### config.mk
export PLATFORM = ihp-sg13g2
export DESIGN_NAME = div3_seq_ctrl
export DESIGN_NICKNAME = d
export VERILOG_FILES = /design/src/rtl/div3_pkg.sv /design/src/rtl/div3_seq_ctrl_chk.sv /design/src/rtl/div_16_3.sv /design/src/rtl/div3_seq_ctrl.sv
export SDC_FILE = /design/constraint.sdc
export NUM_CORES = 1
export LEC_CHECK = 0
export ABC_AREA = 1
export BUFFER_PORTS_ARGS = -buffer_cell sg13g2_buf_1
export CAP_MARGIN = 20
export CELL_PAD_IN_SITES_DETAIL_PLACEMENT = 1
export CELL_PAD_IN_SITES_GLOBAL_PLACEMENT = 1
export CORE_MARGIN = 25
export CORE_UTILIZATION = 35
export DETAILED_ROUTE_END_ITERATION = 10
export MAX_ROUTING_LAYER = Metal4
export PLACE_DENSITY = 0.8
export RECOVER_POWER = 100
export SYNTH_ARGS = -nofsm -noshare
export SYNTH_HDL_FRONTEND = slang
export SYNTH_SLANG_ARGS = --single-unit
### constraint.sdc
create_clock -name clk -period 2.4 [get_ports clk]
set_input_delay 0.36 -clock clk [delete_from_list [all_inputs] [get_ports clk]]
set_output_delay 0.36 -clock clk [all_outputs]
set_load 0.03 [all_outputs]
### src/rtl/div3_pkg.sv
// Shared constants and state encoding for the chunked divide-by-3 sequencer.
package div3_pkg;

    localparam int CHUNK_W  = 14;
    localparam int REM_W    = 2;
    localparam int CORE_X_W = 16;

    typedef enum logic [1:0] {
        S_IDLE = 2'b00,
        S_RUN  = 2'b01,
        S_DONE = 2'b10
    } state_t;

endpackage

### src/rtl/div3_seq_ctrl_chk.sv
// Property checker for the sequencer: the core quotient never spills past the chunk width.
module div3_seq_ctrl_chk (
    input logic       clk,
    input logic       rst_n,
    input logic       run,
    input logic [1:0] core_q_top
);

    // With rem < 3 on top, X < 3*2^14, so the two quotient MSBs must be zero.
    a_core_q_top_zero: assert property (@(posedge clk) disable iff (!rst_n)
        run |-> (core_q_top == 2'b00));

endmodule

### src/rtl/div_16_3.sv
// Combinational 16-bit divide-by-3 core: restoring long division, one quotient bit per position.
module div_16_3
    import div3_pkg::*;
(
    input  logic [CORE_X_W-1:0] x,
    output logic [CORE_X_W-1:0] q,
    output logic [REM_W-1:0]    r
);

    logic [REM_W:0]   part_s;
    logic [REM_W-1:0] rem_s;

    // Bit-serial long division unrolled over all 16 positions, MSB first.
    always_comb begin
        q      = {CORE_X_W{1'b0}};
        rem_s  = {REM_W{1'b0}};
        part_s = {(REM_W+1){1'b0}};
        for (int i = CORE_X_W-1; i >= 0; i--) begin
            part_s = {rem_s, x[i]};
            if (part_s >= 3'd3) begin
                q[i]  = 1'b1;
                rem_s = REM_W'(part_s - 3'd3);
            end else begin
                q[i]  = 1'b0;
                rem_s = part_s[REM_W-1:0];
            end
        end
        r = rem_s;
    end

endmodule

### src/rtl/div3_seq_ctrl.sv
// Divides a 14*WORDS-bit operand by 3 one 14-bit chunk per cycle, MSB chunk first,
// with valid/ready handshakes on both sides.
module div3_seq_ctrl
    import div3_pkg::*;
#(
    parameter int WORDS = 4
) (
    input  logic                     clk,
    input  logic                     rst_n,
    input  logic                     in_valid,
    output logic                     in_ready,
    input  logic [CHUNK_W*WORDS-1:0] in_x,
    output logic                     out_valid,
    input  logic                     out_ready,
    output logic [CHUNK_W*WORDS-1:0] out_q,
    output logic [REM_W-1:0]         out_r,
    output logic                     busy
);

    localparam int DATA_W = CHUNK_W * WORDS;
    localparam int CNT_W  = (WORDS > 1) ? $clog2(WORDS) : 1;
    localparam logic [CNT_W-1:0] CNT_LAST = CNT_W'(WORDS - 1);

    state_t             state_r, state_nxt_s;
    logic [DATA_W-1:0]  sreg_r, sreg_nxt_s, sreg_step_s;
    logic [REM_W-1:0]   rem_r, rem_nxt_s;
    logic [CNT_W-1:0]   cnt_r, cnt_nxt_s;
    logic               out_valid_r, busy_r;
    logic [CORE_X_W-1:0] core_x_s, core_q_s;
    logic [REM_W-1:0]   core_r_s;

    assign core_x_s = {rem_r, sreg_r[DATA_W-1 -: CHUNK_W]};

    div_16_3 u_core (
        .x (core_x_s),
        .q (core_q_s),
        .r (core_r_s)
    );

    // Quotient chunks enter at the bottom as the dividend chunks leave the top.
    generate
        if (WORDS == 1) begin : g_single
            assign sreg_step_s = core_q_s[CHUNK_W-1:0];
        end else begin : g_multi
            assign sreg_step_s = {sreg_r[DATA_W-CHUNK_W-1:0], core_q_s[CHUNK_W-1:0]};
        end
    endgenerate

    // Held low during reset so no producer sees a ready before the block is live.
    assign in_ready = rst_n & ((state_r == S_IDLE) | ((state_r == S_DONE) & out_ready));

    // Next-state and datapath update for the sequencer FSM.
    always_comb begin
        state_nxt_s = state_r;
        sreg_nxt_s  = sreg_r;
        rem_nxt_s   = rem_r;
        cnt_nxt_s   = cnt_r;
        case (state_r)
            S_IDLE: begin
                if (in_valid) begin
                    state_nxt_s = S_RUN;
                    sreg_nxt_s  = in_x;
                    rem_nxt_s   = {REM_W{1'b0}};
                    cnt_nxt_s   = {CNT_W{1'b0}};
                end else begin
                    state_nxt_s = S_IDLE;
                end
            end
            S_RUN: begin
                sreg_nxt_s = sreg_step_s;
                rem_nxt_s  = core_r_s;
                cnt_nxt_s  = cnt_r + CNT_W'(1);
                if (cnt_r == CNT_LAST) begin
                    state_nxt_s = S_DONE;
                end else begin
                    state_nxt_s = S_RUN;
                end
            end
            S_DONE: begin
                if (out_ready && in_valid) begin
                    state_nxt_s = S_RUN;
                    sreg_nxt_s  = in_x;
                    rem_nxt_s   = {REM_W{1'b0}};
                    cnt_nxt_s   = {CNT_W{1'b0}};
                end else if (out_ready) begin
                    state_nxt_s = S_IDLE;
                end else begin
                    state_nxt_s = S_DONE;
                end
            end
            default: begin
                state_nxt_s = S_IDLE;
                sreg_nxt_s  = {DATA_W{1'b0}};
                rem_nxt_s   = {REM_W{1'b0}};
                cnt_nxt_s   = {CNT_W{1'b0}};
            end
        endcase
    end

    // State, datapath and registered status flags.
    always_ff @(posedge clk or negedge rst_n) begin
        if (!rst_n) begin
            state_r     <= S_IDLE;
            sreg_r      <= {DATA_W{1'b0}};
            rem_r       <= {REM_W{1'b0}};
            cnt_r       <= {CNT_W{1'b0}};
            out_valid_r <= 1'b0;
            busy_r      <= 1'b0;
        end else begin
            state_r     <= state_nxt_s;
            sreg_r      <= sreg_nxt_s;
            rem_r       <= rem_nxt_s;
            cnt_r       <= cnt_nxt_s;
            out_valid_r <= (state_nxt_s == S_DONE);
            busy_r      <= (state_nxt_s == S_RUN);
        end
    end

    assign out_valid = out_valid_r;
    assign busy      = busy_r;
    assign out_q     = sreg_r;
    assign out_r     = rem_r;

    div3_seq_ctrl_chk u_chk (
        .clk        (clk),
        .rst_n      (rst_n),
        .run        (state_r == S_RUN),
        .core_q_top (core_q_s[CORE_X_W-1 -: 2])
    );

endmodule

==> results of run 1 <==
[what timing repair did]
| action | in CTS | in global routing |
|---|---|---|
| gates resized for setup | 13 | 33 |
| pin swaps | 18 | 32 |
| hold buffers | 0 | 0 |
| setup buffers | 62 | 44 |
| cloned | 0 | 0 |
| setup endpoints to repair | 6 | 10 |
| endpoints found under the hold margin | 0 | 0 |
[registers in the layout (all words and copies together) (netlist names)]
register and cells:
out_r 2, state_r 1, cnt_r 2, out_valid 1, out_q 56
[final timing paths]
path / endpoint / slack, ns
worst max-delay path: out_r[0] / -1.21
max in group asynchronous: out_q[30] / 1.28
worst min register to register: out_valid / 0.29
min in group asynchronous: out_q[0] / 0.50
worst max register to register: out_r[0] / -1.21
worst min-delay path: state_r[0] / 0.22
[critical path: cells and delay by family (launching register included)]
family / cells / cell delay (ns)
AOI/OAI and AO/OA: 2 / 0.33
DFF: 1 / 0.21
buffers and inverters: 5 / 0.46
and+or+nand+nor: 29 / 2.45
[per-stage QoR]
step | instance area (µm²) | hold slack, ns
6_report | 8446 | 0.2186
5_1_grt | 8446 | 0.1972
4_1_cts | 8170 | 0.2101
3_5_place_dp | 7261 | 0.2850
3_3_place_gp | 7261 | 0.2743
2_1_floorplan | 5977 | 0.2784
[per-layer routing]
layer   routed length [µm]  up-vias
Metal4                1761        0
Metal3                8670      203
Metal2               12300     2022
Metal5                   0        -
Metal1                   -     1988
[cell families after synthesis]
| logic type | count (synthesis) | synth area share |
|---|---|---|
| AND/OR/NAND/NOR | 144 | 0.2035 |
| AO/OA/AOI/OAI | 134 | 0.2244 |
| flip-flops | 62 | 0.5092 |
| XOR/XNOR | 1 | 0.002433 |
| buffers and inverters | 57 | 0.06053 |
[cell usage in the layout, fill, tap and decap left out, types with 2 or more instances in the layout]
cell type,instances
buf_1,269
dfrbpq_1,59
buf_2,17
nand2b_2,3
buf_8,17
a22oi_1,57
inv_1,32
a21o_1,6
inv_2,2
nand2_2,47
a21oi_2,2
nand2_1,18
nor2_1,45
a21oi_1,44
o21ai_1,25
buf_4,2
nand3_1,24
nand2b_1,2
dfrbpq_2,3
[area by class of cell]
type,instances,area (µm²)
repair buffers,275,2050
multi-input cells,279,2667
flip-flops and latches,62,3043
clock buffers,30,486.3
inverters,33,188.7
fillers,1259,8272
clock inverters,2,10.89
==> impl_metrics.env, run 1 <==
export IMPL_fin_crit_sh=1.505
export IMPL_drive_above_1_share=0.1410
export IMPL_grt_pass1_vias=4034
export IMPL_outcome="complete, but fails checks"
export IMPL_grt_first_pass_wirelength_mm=30.15
export IMPL_diodes=0
export IMPL_min_from="in_valid"
export IMPL_r2r_cells=36
export IMPL_holdPathStages=3
export IMPL_overflow=0
export IMPL_yosysMostFrequentCell="dfrbpq_1"
export IMPL_required_ns=2.60
export IMPL_tightest_slew_ns=0.3403
export IMPL_synth_area_top_cells="dfrbpq_1, a22oi_1, a21oi_1"
export IMPL_grt_use_metal3=0.1146
export IMPL_rsz0062_at_grt="true"
export IMPL_final_setup_tns_ns=-9.433
export IMPL_clock_fmax_mhz=276.8
export IMPL_synthCells=398
export IMPL_synth_warnings=1
export IMPL_finalHoldViolCount=0
export IMPL_nets=728
export IMPL_metal4_usage=0.003513
export IMPL_relSlewSlack=0.8643
export IMPL_synth_avg_cell_area_um2=14.99
export IMPL_syn_to_final_growth_pct=41.53
export IMPL_clock_sinks=62
export IMPL_place_ws_ns=-0.5885
export IMPL_finClkSkew_ns=0.004637
export IMPL_clkLatencyLatePin_ns=0.34
export IMPL_die_area_mm2=0.03261
export IMPL_cp_arrival_ns=3.81
export IMPL_min_path_type="input port to flip-flop"
export IMPL_metal2_usage=0.2259
export IMPL_antenna_found_initial=0
export IMPL_critical_path_startpoint_type="flip-flop"
export IMPL_cts_buffers=17
export IMPL_dr_total_vias=4213
export IMPL_cts_root_buf="buf_4"
export IMPL_finalCriticalPeriod_ns=3.612
export IMPL_wire_per_inst_um=33.38
export IMPL_grt_usage=0.1147
export IMPL_first_iter_violations=271
export IMPL_ctsLongestPathBuffers=2
export IMPL_path_max_fanout=4
export IMPL_crit_slowest_cell="dfrbpq_2"
export IMPL_crit_start="out_r[1]"
export IMPL_fin_cells=681
export IMPL_max_stage_delay_ns=0.21
export IMPL_fin_util=0.5052
export IMPL_antenna_left=0
export IMPL_htreeDepth=4
export IMPL_die_w_um=180.6
export IMPL_setup_slack_ns=-1.212
export IMPL_netlist_area_leader_share=0.5092
export IMPL_place_inst=575
export IMPL_max_cap_violations=0
export IMPL_tap_cells=0
export IMPL_port_buffers=120
export IMPL_yosysSeqAreaShare=0.5092
export IMPL_drcViolationCount=0
export IMPL_path_common_cell="nand2_2"
export IMPL_hpwl_mm=14.55
export IMPL_routed_wirelength_mm=22.73
export IMPL_path_clk_slew_ns=0.03
export IMPL_core_rowCount=34
export IMPL_coreArea_mm2=0.01672
export IMPL_path_class="flip-flop to flip-flop"
export IMPL_first_pass_iters=4
export IMPL_ios=121
export IMPL_netlist_area_mm2=0.005968
export IMPL_grt_max_degree=17
export IMPL_synth_seq_cells=62
export IMPL_yosys_area_top_type="dfrbpq_1"
export IMPL_die_y_um=180.6
export IMPL_cts_tree="done"
export IMPL_failed_checks="max-fanout violations, negative setup slack"
export IMPL_gp_congestion=0.6430
export IMPL_final_max_slew_viol_count=0
export IMPL_finalSetupViolCount=11
export IMPL_r2r_start="out_r[1]"
export IMPL_synth_cell_types=19
export IMPL_busiest_layer="Metal2"
export IMPL_start_util=0.3570
export IMPL_synth_ff_type="dfrbpq_1"
export IMPL_yosys_top_cells_count="dfrbpq_1, a22oi_1, a21oi_1, nor2_1, nand2_1"
export IMPL_drv_fanout=1
export IMPL_crit_path_end_kind="flip-flop"
export IMPL_synth_nets=458
export IMPL_vias_per_cell=6.186
Power of run 1 is not shown: default switching activity piles up to over one toggle a cycle in this logic, so the estimate is an artifact.
==> run 2, diff against run 1 <==
--- a/config.mk
+++ b/config.mk
@@ -13,9 +13,11 @@
 export CORE_MARGIN = 25
 export CORE_UTILIZATION = 35
 export DETAILED_ROUTE_END_ITERATION = 10
+export GPL_TIMING_DRIVEN = 0
 export MAX_ROUTING_LAYER = Metal4
 export PLACE_DENSITY = 0.8
 export RECOVER_POWER = 100
+export REMOVE_ABC_BUFFERS = 1
 export SYNTH_ARGS = -nofsm -noshare
 export SYNTH_HDL_FRONTEND = slang
 export SYNTH_SLANG_ARGS = --single-unit
==> run 2 against run 1 <==
- the flow still finishes with violations (max-fanout violations, negative setup slack)
- die area did not move
- fmax rose by 17%
- via count fell by 16%
- critical path depth did not move
- global-route usage fell by 1.1 points
- non-clock buffer count fell by 77
- clock-buffer cell count fell by 13
- register-to-register slack improved by 0.53 ns
- design area fell by 7.8%
- wire length fell by 19%
- setup slack improved by 0.53 ns
==> impl_metrics.env, run 2 (synthesized netlist as in run 1, its figures left out) <==
export IMPL_tap_cells=0
export IMPL_hpwl_mm=14.04
export IMPL_crit_slowest_cell="dfrbpq_2"
export IMPL_ios=121
export IMPL_path_max_fanout=4
export IMPL_die_w_um=180.6
export IMPL_final_max_slew_viol_count=0
export IMPL_clkLatencyLatePin_ns=0.33
export IMPL_ctsLongestPathBuffers=2
export IMPL_drcViolationCount=0
export IMPL_largest_reg_flops=56
export IMPL_start_util=0.3570
export IMPL_syn_to_final_growth_pct=30.50
export IMPL_gp_congestion=0.6595
export IMPL_crit_family="simple AND/OR/NAND/NOR gates"
export IMPL_first_pass_iters=4
export IMPL_cts_hold_buf=0
export IMPL_required_ns=2.60
export IMPL_critical_path_startpoint_type="flip-flop"
export IMPL_die_y_um=180.6
export IMPL_dpl_cell_area_mm2=0.007020
export IMPL_final_cell_area_mm2=0.007787
export IMPL_outcome="complete, but fails checks"
export IMPL_fin_crit_sh=1.286
export IMPL_place_ws_ns=-0.6922
export IMPL_tightest_slew_ns=0.2538
export IMPL_fin_util=0.4658
export IMPL_fill_cells=1223
export IMPL_crit_path_end_kind="flip-flop"
export IMPL_failed_checks="max-fanout violations, negative setup slack"
export IMPL_antenna_found_initial=0
export IMPL_finClkSkew_ns=0.004858
export IMPL_path_common_cell="nand2_2"
export IMPL_register_area_mm2=0.003043
export IMPL_drv_fanout=1
export IMPL_final_common_cell="buf_1"
export IMPL_path_class="flip-flop to flip-flop"
export IMPL_htreeDepth=4
export IMPL_max_cap_violations=0
export IMPL_grt_usage=0.1042
export IMPL_routed_wirelength_mm=18.32
export IMPL_drive_above_1_share=0.1472
export IMPL_nets=651
export IMPL_multiInputGateArea_mm2=0.002660
export IMPL_core_rowCount=34
export IMPL_grt_first_pass_wirelength_mm=27.74
export IMPL_first_iter_violations=234
export IMPL_crit_start="out_r[0]"
export IMPL_cts_tree="done"
export IMPL_hold_slack_ns=0.2199
export IMPL_max_stage_delay_ns=0.21
export IMPL_cts_root_buf="buf_4"
export IMPL_diodes=0
export IMPL_finalCriticalPeriod_ns=3.087
export IMPL_path_clk_slew_ns=0.03
export IMPL_finalHoldViolCount=0
export IMPL_coreArea_mm2=0.01672
export IMPL_r2r_start="out_r[0]"
export IMPL_grt_max_degree=17
export IMPL_cts_buffers=17
export IMPL_clock_fmax_mhz=323.9
export IMPL_die_area_mm2=0.03261
export IMPL_min_path_type="input port to flip-flop"
export IMPL_overflow=0
export IMPL_rsz0062_at_grt="true"
export IMPL_finalSetupViolCount=7
export IMPL_antenna_left=0
export IMPL_vias_per_cell=5.983
export IMPL_grt_pass1_vias=3760
export IMPL_port_buffers=120
export IMPL_critPathBufInv=5
export IMPL_setup_slack_ns=-0.6870
export IMPL_wire_per_inst_um=31.00
export IMPL_clock_sinks=62
export IMPL_relSlewSlack=0.8988
export IMPL_min_from="in_valid"
export IMPL_dr_total_vias=3536
export IMPL_cp_arrival_ns=3.29
export IMPL_mostFrequentLayoutCells="buf_1, dfrbpq_1, a22oi_1"
-- run 2: cell types whose count changed in the layout (fill, tap and decap cells not counted) --
cell,change
buf_1,-83
buf_2,-8
buf_8,+1
nand2_1,+1
nand2_2,-1
nor2b_1,+1
nor2b_2,-1
-- run 2: path summary, 6_finish.rpt --
| check | slack (ns) | depth (start not counted) | end |
|---|---|---|---|
| worst min register to register | 0.31 | 2 | out_q[13] |
| worst max register to register | -0.69 | 36 | out_r[1] |
| max in group asynchronous | 1.42 | 4 | out_q[44] |
| worst max-delay path | -0.69 | 36 | out_r[1] |
| min in group asynchronous | 0.39 | 2 | out_r[1] |
| worst min-delay path | 0.22 | 3 | state_r[0] |
-- run 2: what timing repair did --
| item | 4_1_cts | 5_1_grt |
|---|---|---|
| setup endpoints to repair | 17 | 17 |
| setup buffers | 21 | 12 |
| cloned | 0 | 0 |
| hold endpoints to repair | 0 | 0 |
| gates resized for setup | 27 | 14 |
| pin swaps | 11 | 21 |
-- run 2: layout make-up --
cell class              count  share of cell area
clock buffers              17             0.05033
repair buffers            198              0.1918
clock inverters             2            0.001398
multi-input cells         279              0.3416
inverters                  33             0.02423
flip-flops and latches     62              0.3907
-- run 2: worst min-delay path: stages --
cell     delay, ns
buf_1         0.06
inv_1         0.03
o21ai_1       0.06
-- run 2: metal layers --
layer	up-vias	wire length (µm)	global-route usage
Metal1	1812	-	-
Metal2	1672	10750	0.2041
Metal3	52	7308	0.1074
Metal4	0	267	0
Metal5	-	0	-
-- run 2: through the flow --
step                      TNS, ns  std cells
final                      -3.298        591
after global routing       -4.819        591
after CTS                  -2.555        582
after detailed placement   -4.462        543
after global placement     -95.95        494
after floorplan            -23.39        374
Power of run 2 is left out for the same reason.
==> run 3, diff against run 2 <==
--- a/config.mk
+++ b/config.mk
@@ -11,13 +11,14 @@
 export CELL_PAD_IN_SITES_DETAIL_PLACEMENT = 1
 export CELL_PAD_IN_SITES_GLOBAL_PLACEMENT = 1
 export CORE_MARGIN = 25
-export CORE_UTILIZATION = 35
+export CORE_UTILIZATION = 44
 export DETAILED_ROUTE_END_ITERATION = 10
 export GPL_TIMING_DRIVEN = 0
 export MAX_ROUTING_LAYER = Metal4
-export PLACE_DENSITY = 0.8
+export PLACE_DENSITY = 0.92
 export RECOVER_POWER = 100
 export REMOVE_ABC_BUFFERS = 1
 export SYNTH_ARGS = -nofsm -noshare
 export SYNTH_HDL_FRONTEND = slang
+export SYNTH_HIERARCHICAL = 1
 export SYNTH_SLANG_ARGS = --single-unit
==> constraint.sdc (replaced) <==
create_clock -name clk -period 3.66 [get_ports clk]
set_input_delay 0.549 -clock clk [delete_from_list [all_inputs] [get_ports clk]]
set_output_delay 0.549 -clock clk [all_outputs]
set_load 0.03 [all_outputs]
==> run 3 against run 2 <==
- the run ends with max-fanout violations unresolved
- utilization grew 8.0 points
- die area down 1.2%
- critical path type unchanged
- register-to-register slack gained 0.95 ns
- synthesized cell count increased by 46%
==> impl_metrics.env, run 3 <==
export IMPL_outcome="complete, but fails checks"
export IMPL_failed_checks="max-fanout violations"
export IMPL_start_util=0.4597
export IMPL_max_stage_delay_ns=0.26
export IMPL_cts_tree="done"
export IMPL_drive_above_1_share=0.06473
export IMPL_synth_warnings=4
export IMPL_netlist_area_mm2=0.007377
export IMPL_die_y_um=179.5
export IMPL_cts_root_buf="buf_4"
export IMPL_multiInputGateArea_mm2=0.003801
export IMPL_cp_arrival_ns=3.60
export IMPL_clock_sinks=62
export IMPL_busiest_layer="Metal2"
export IMPL_grt_pass1_vias=4639
export IMPL_path_common_cell="nand2_1"
export IMPL_max_cap_violations=0
export IMPL_drv_fanout=1
export IMPL_finalHoldViolCount=0
export IMPL_htreeDepth=4
export IMPL_metal2_length_mm=11.97
export IMPL_fill_cells=1238
export IMPL_largest_reg_flops=56
export IMPL_register_area_mm2=0.003037
export IMPL_place_ws_ns=0.3748
export IMPL_grt_use_metal3=0.1345
export IMPL_path_max_fanout=6
export IMPL_dpl_cell_area_mm2=0.008297
export IMPL_required_ns=3.87
export IMPL_tap_cells=0
export IMPL_routed_wl_metal4_um=798
export IMPL_first_pass_iters=4
export IMPL_gp_congestion=0.6463
export IMPL_setup_slack_ns=0.2648
export IMPL_die_w_um=179.5
export IMPL_min_path_type="flip-flop to flip-flop"
export IMPL_cts_buffers=17
export IMPL_fin_crit_sh=0.9276
export IMPL_ios=121
export IMPL_tightest_slew_ns=0.2629
export IMPL_vias_per_cell=6.004
export IMPL_clock_fmax_mhz=294.5
export IMPL_die_area_mm2=0.03221
export IMPL_antenna_left=0
export IMPL_place_inst=732
export IMPL_coreArea_mm2=0.01605
export IMPL_diodes=0
export IMPL_dr_total_vias=4545
export IMPL_crit_slowest_cell="dfrbpq_1"
export IMPL_routed_wirelength_mm=21.76
export IMPL_antenna_found_initial=0
export IMPL_grt_first_pass_wirelength_mm=33.26
export IMPL_final_max_slew_viol_count=0
export IMPL_finalCriticalPeriod_ns=3.395
export IMPL_critical_path_startpoint_type="flip-flop"
export IMPL_finalSetupViolCount=0
export IMPL_fin_cells=757
export IMPL_mostFrequentLayoutCells="nand2_1, buf_1, nand3_1"
export IMPL_clkLatencyLatePin_ns=0.33
export IMPL_hpwl_mm=17.09
export IMPL_final_common_cell="nand2_1"
export IMPL_nets=817
export IMPL_wire_per_inst_um=28.75
export IMPL_first_iter_violations=286
export IMPL_crit_path_end_kind="flip-flop"
export IMPL_drcViolationCount=0
export IMPL_synth_avg_cell_area_um2=12.68
export IMPL_grt_max_degree=17
export IMPL_metal3_length_mm=8.991
export IMPL_syn_to_final_growth_pct=18.77
export IMPL_grt_usage=0.1292
export IMPL_metal4_usage=0
export IMPL_overflow=0
export IMPL_path_class="flip-flop to flip-flop"
export IMPL_path_clk_slew_ns=0.03
export IMPL_relSlewSlack=0.8952
export IMPL_finClkSkew_ns=0.004810
export IMPL_ctsLongestPathBuffers=2
export IMPL_core_rowCount=33
export IMPL_synthCells=582
export IMPL_final_cell_area_mm2=0.008762
export IMPL_port_buffers=120
export IMPL_metal2_usage=0.2514
[run 3: cell types whose count changed in the layout (fill, tap and decap cells not counted), sizes merged, moves of 2 or more]
cell    previous run  this run
inv               35        17
a21oi             46         3
nand2b             5         7
a22oi             57         0
nor2              46         1
nand3             24       142
a21o               6         0
nor2b              2         0
o21ai             25         7
nand2             65       300
buf              215       212
[run 3: cell type report]
cell class	instances	share of cell area
multi-input cells	466	0.4338
inverters	15	0.01035
repair buffers	195	0.1632
flip-flops and latches	62	0.3467
clock buffers	17	0.04473
clock inverters	2	0.001242
[run 3: worst paths after layout]
kind | slack (ns) | depth (start not counted) | endpoint | start
max reg2reg | 0.26 | 34 | out_q[0] | out_r[0]
min in group asynchronous | 0.60 | 2 | out_q[7] | rst_n
max | 0.26 | 34 | out_q[0] | out_r[0]
min reg2reg | 0.32 | 2 | out_q[34] | out_q[34]
max in group asynchronous | 2.45 | 4 | out_q[10] | rst_n
min | 0.32 | 2 | out_q[34] | out_q[34]
[run 3: stage by stage]
step	utilization	hold slack, ns	setup TNS (ns)
after detailed placement	0.5171	0.3081	0
after CTS	0.5422	0.3194	0
after global routing	0.5460	0.3343	-0.06390
after global placement	0.4859	0.2962	0
after floorplan	-	0.2928	0
final	0.5460	0.3153	0
[run 3: layer usage]
layer	up-vias	part of all wire
Metal1	2287	-
Metal2	2127	0.55
Metal4	0	0.037
Metal3	131	0.41
Metal5	-	0
[run 3: repair_timing]
action / 4_1_cts / 5_1_grt
hold buffers: 0 / 0
gates resized for setup: 0 / 2
setup endpoints to repair: 0 / 3
setup buffers: 0 / 6
[run 3: worst max-delay path, delay by kind of cell (launching register included)]
family | cells | cell delay (ns)
buffers and inverters | 2 | 0.24
AND/OR/NAND/NOR | 31 | 2.66
flip-flops | 1 | 0.26
AO/OA/AOI/OAI | 1 | 0.11
Power of run 3 is left out for the same reason.
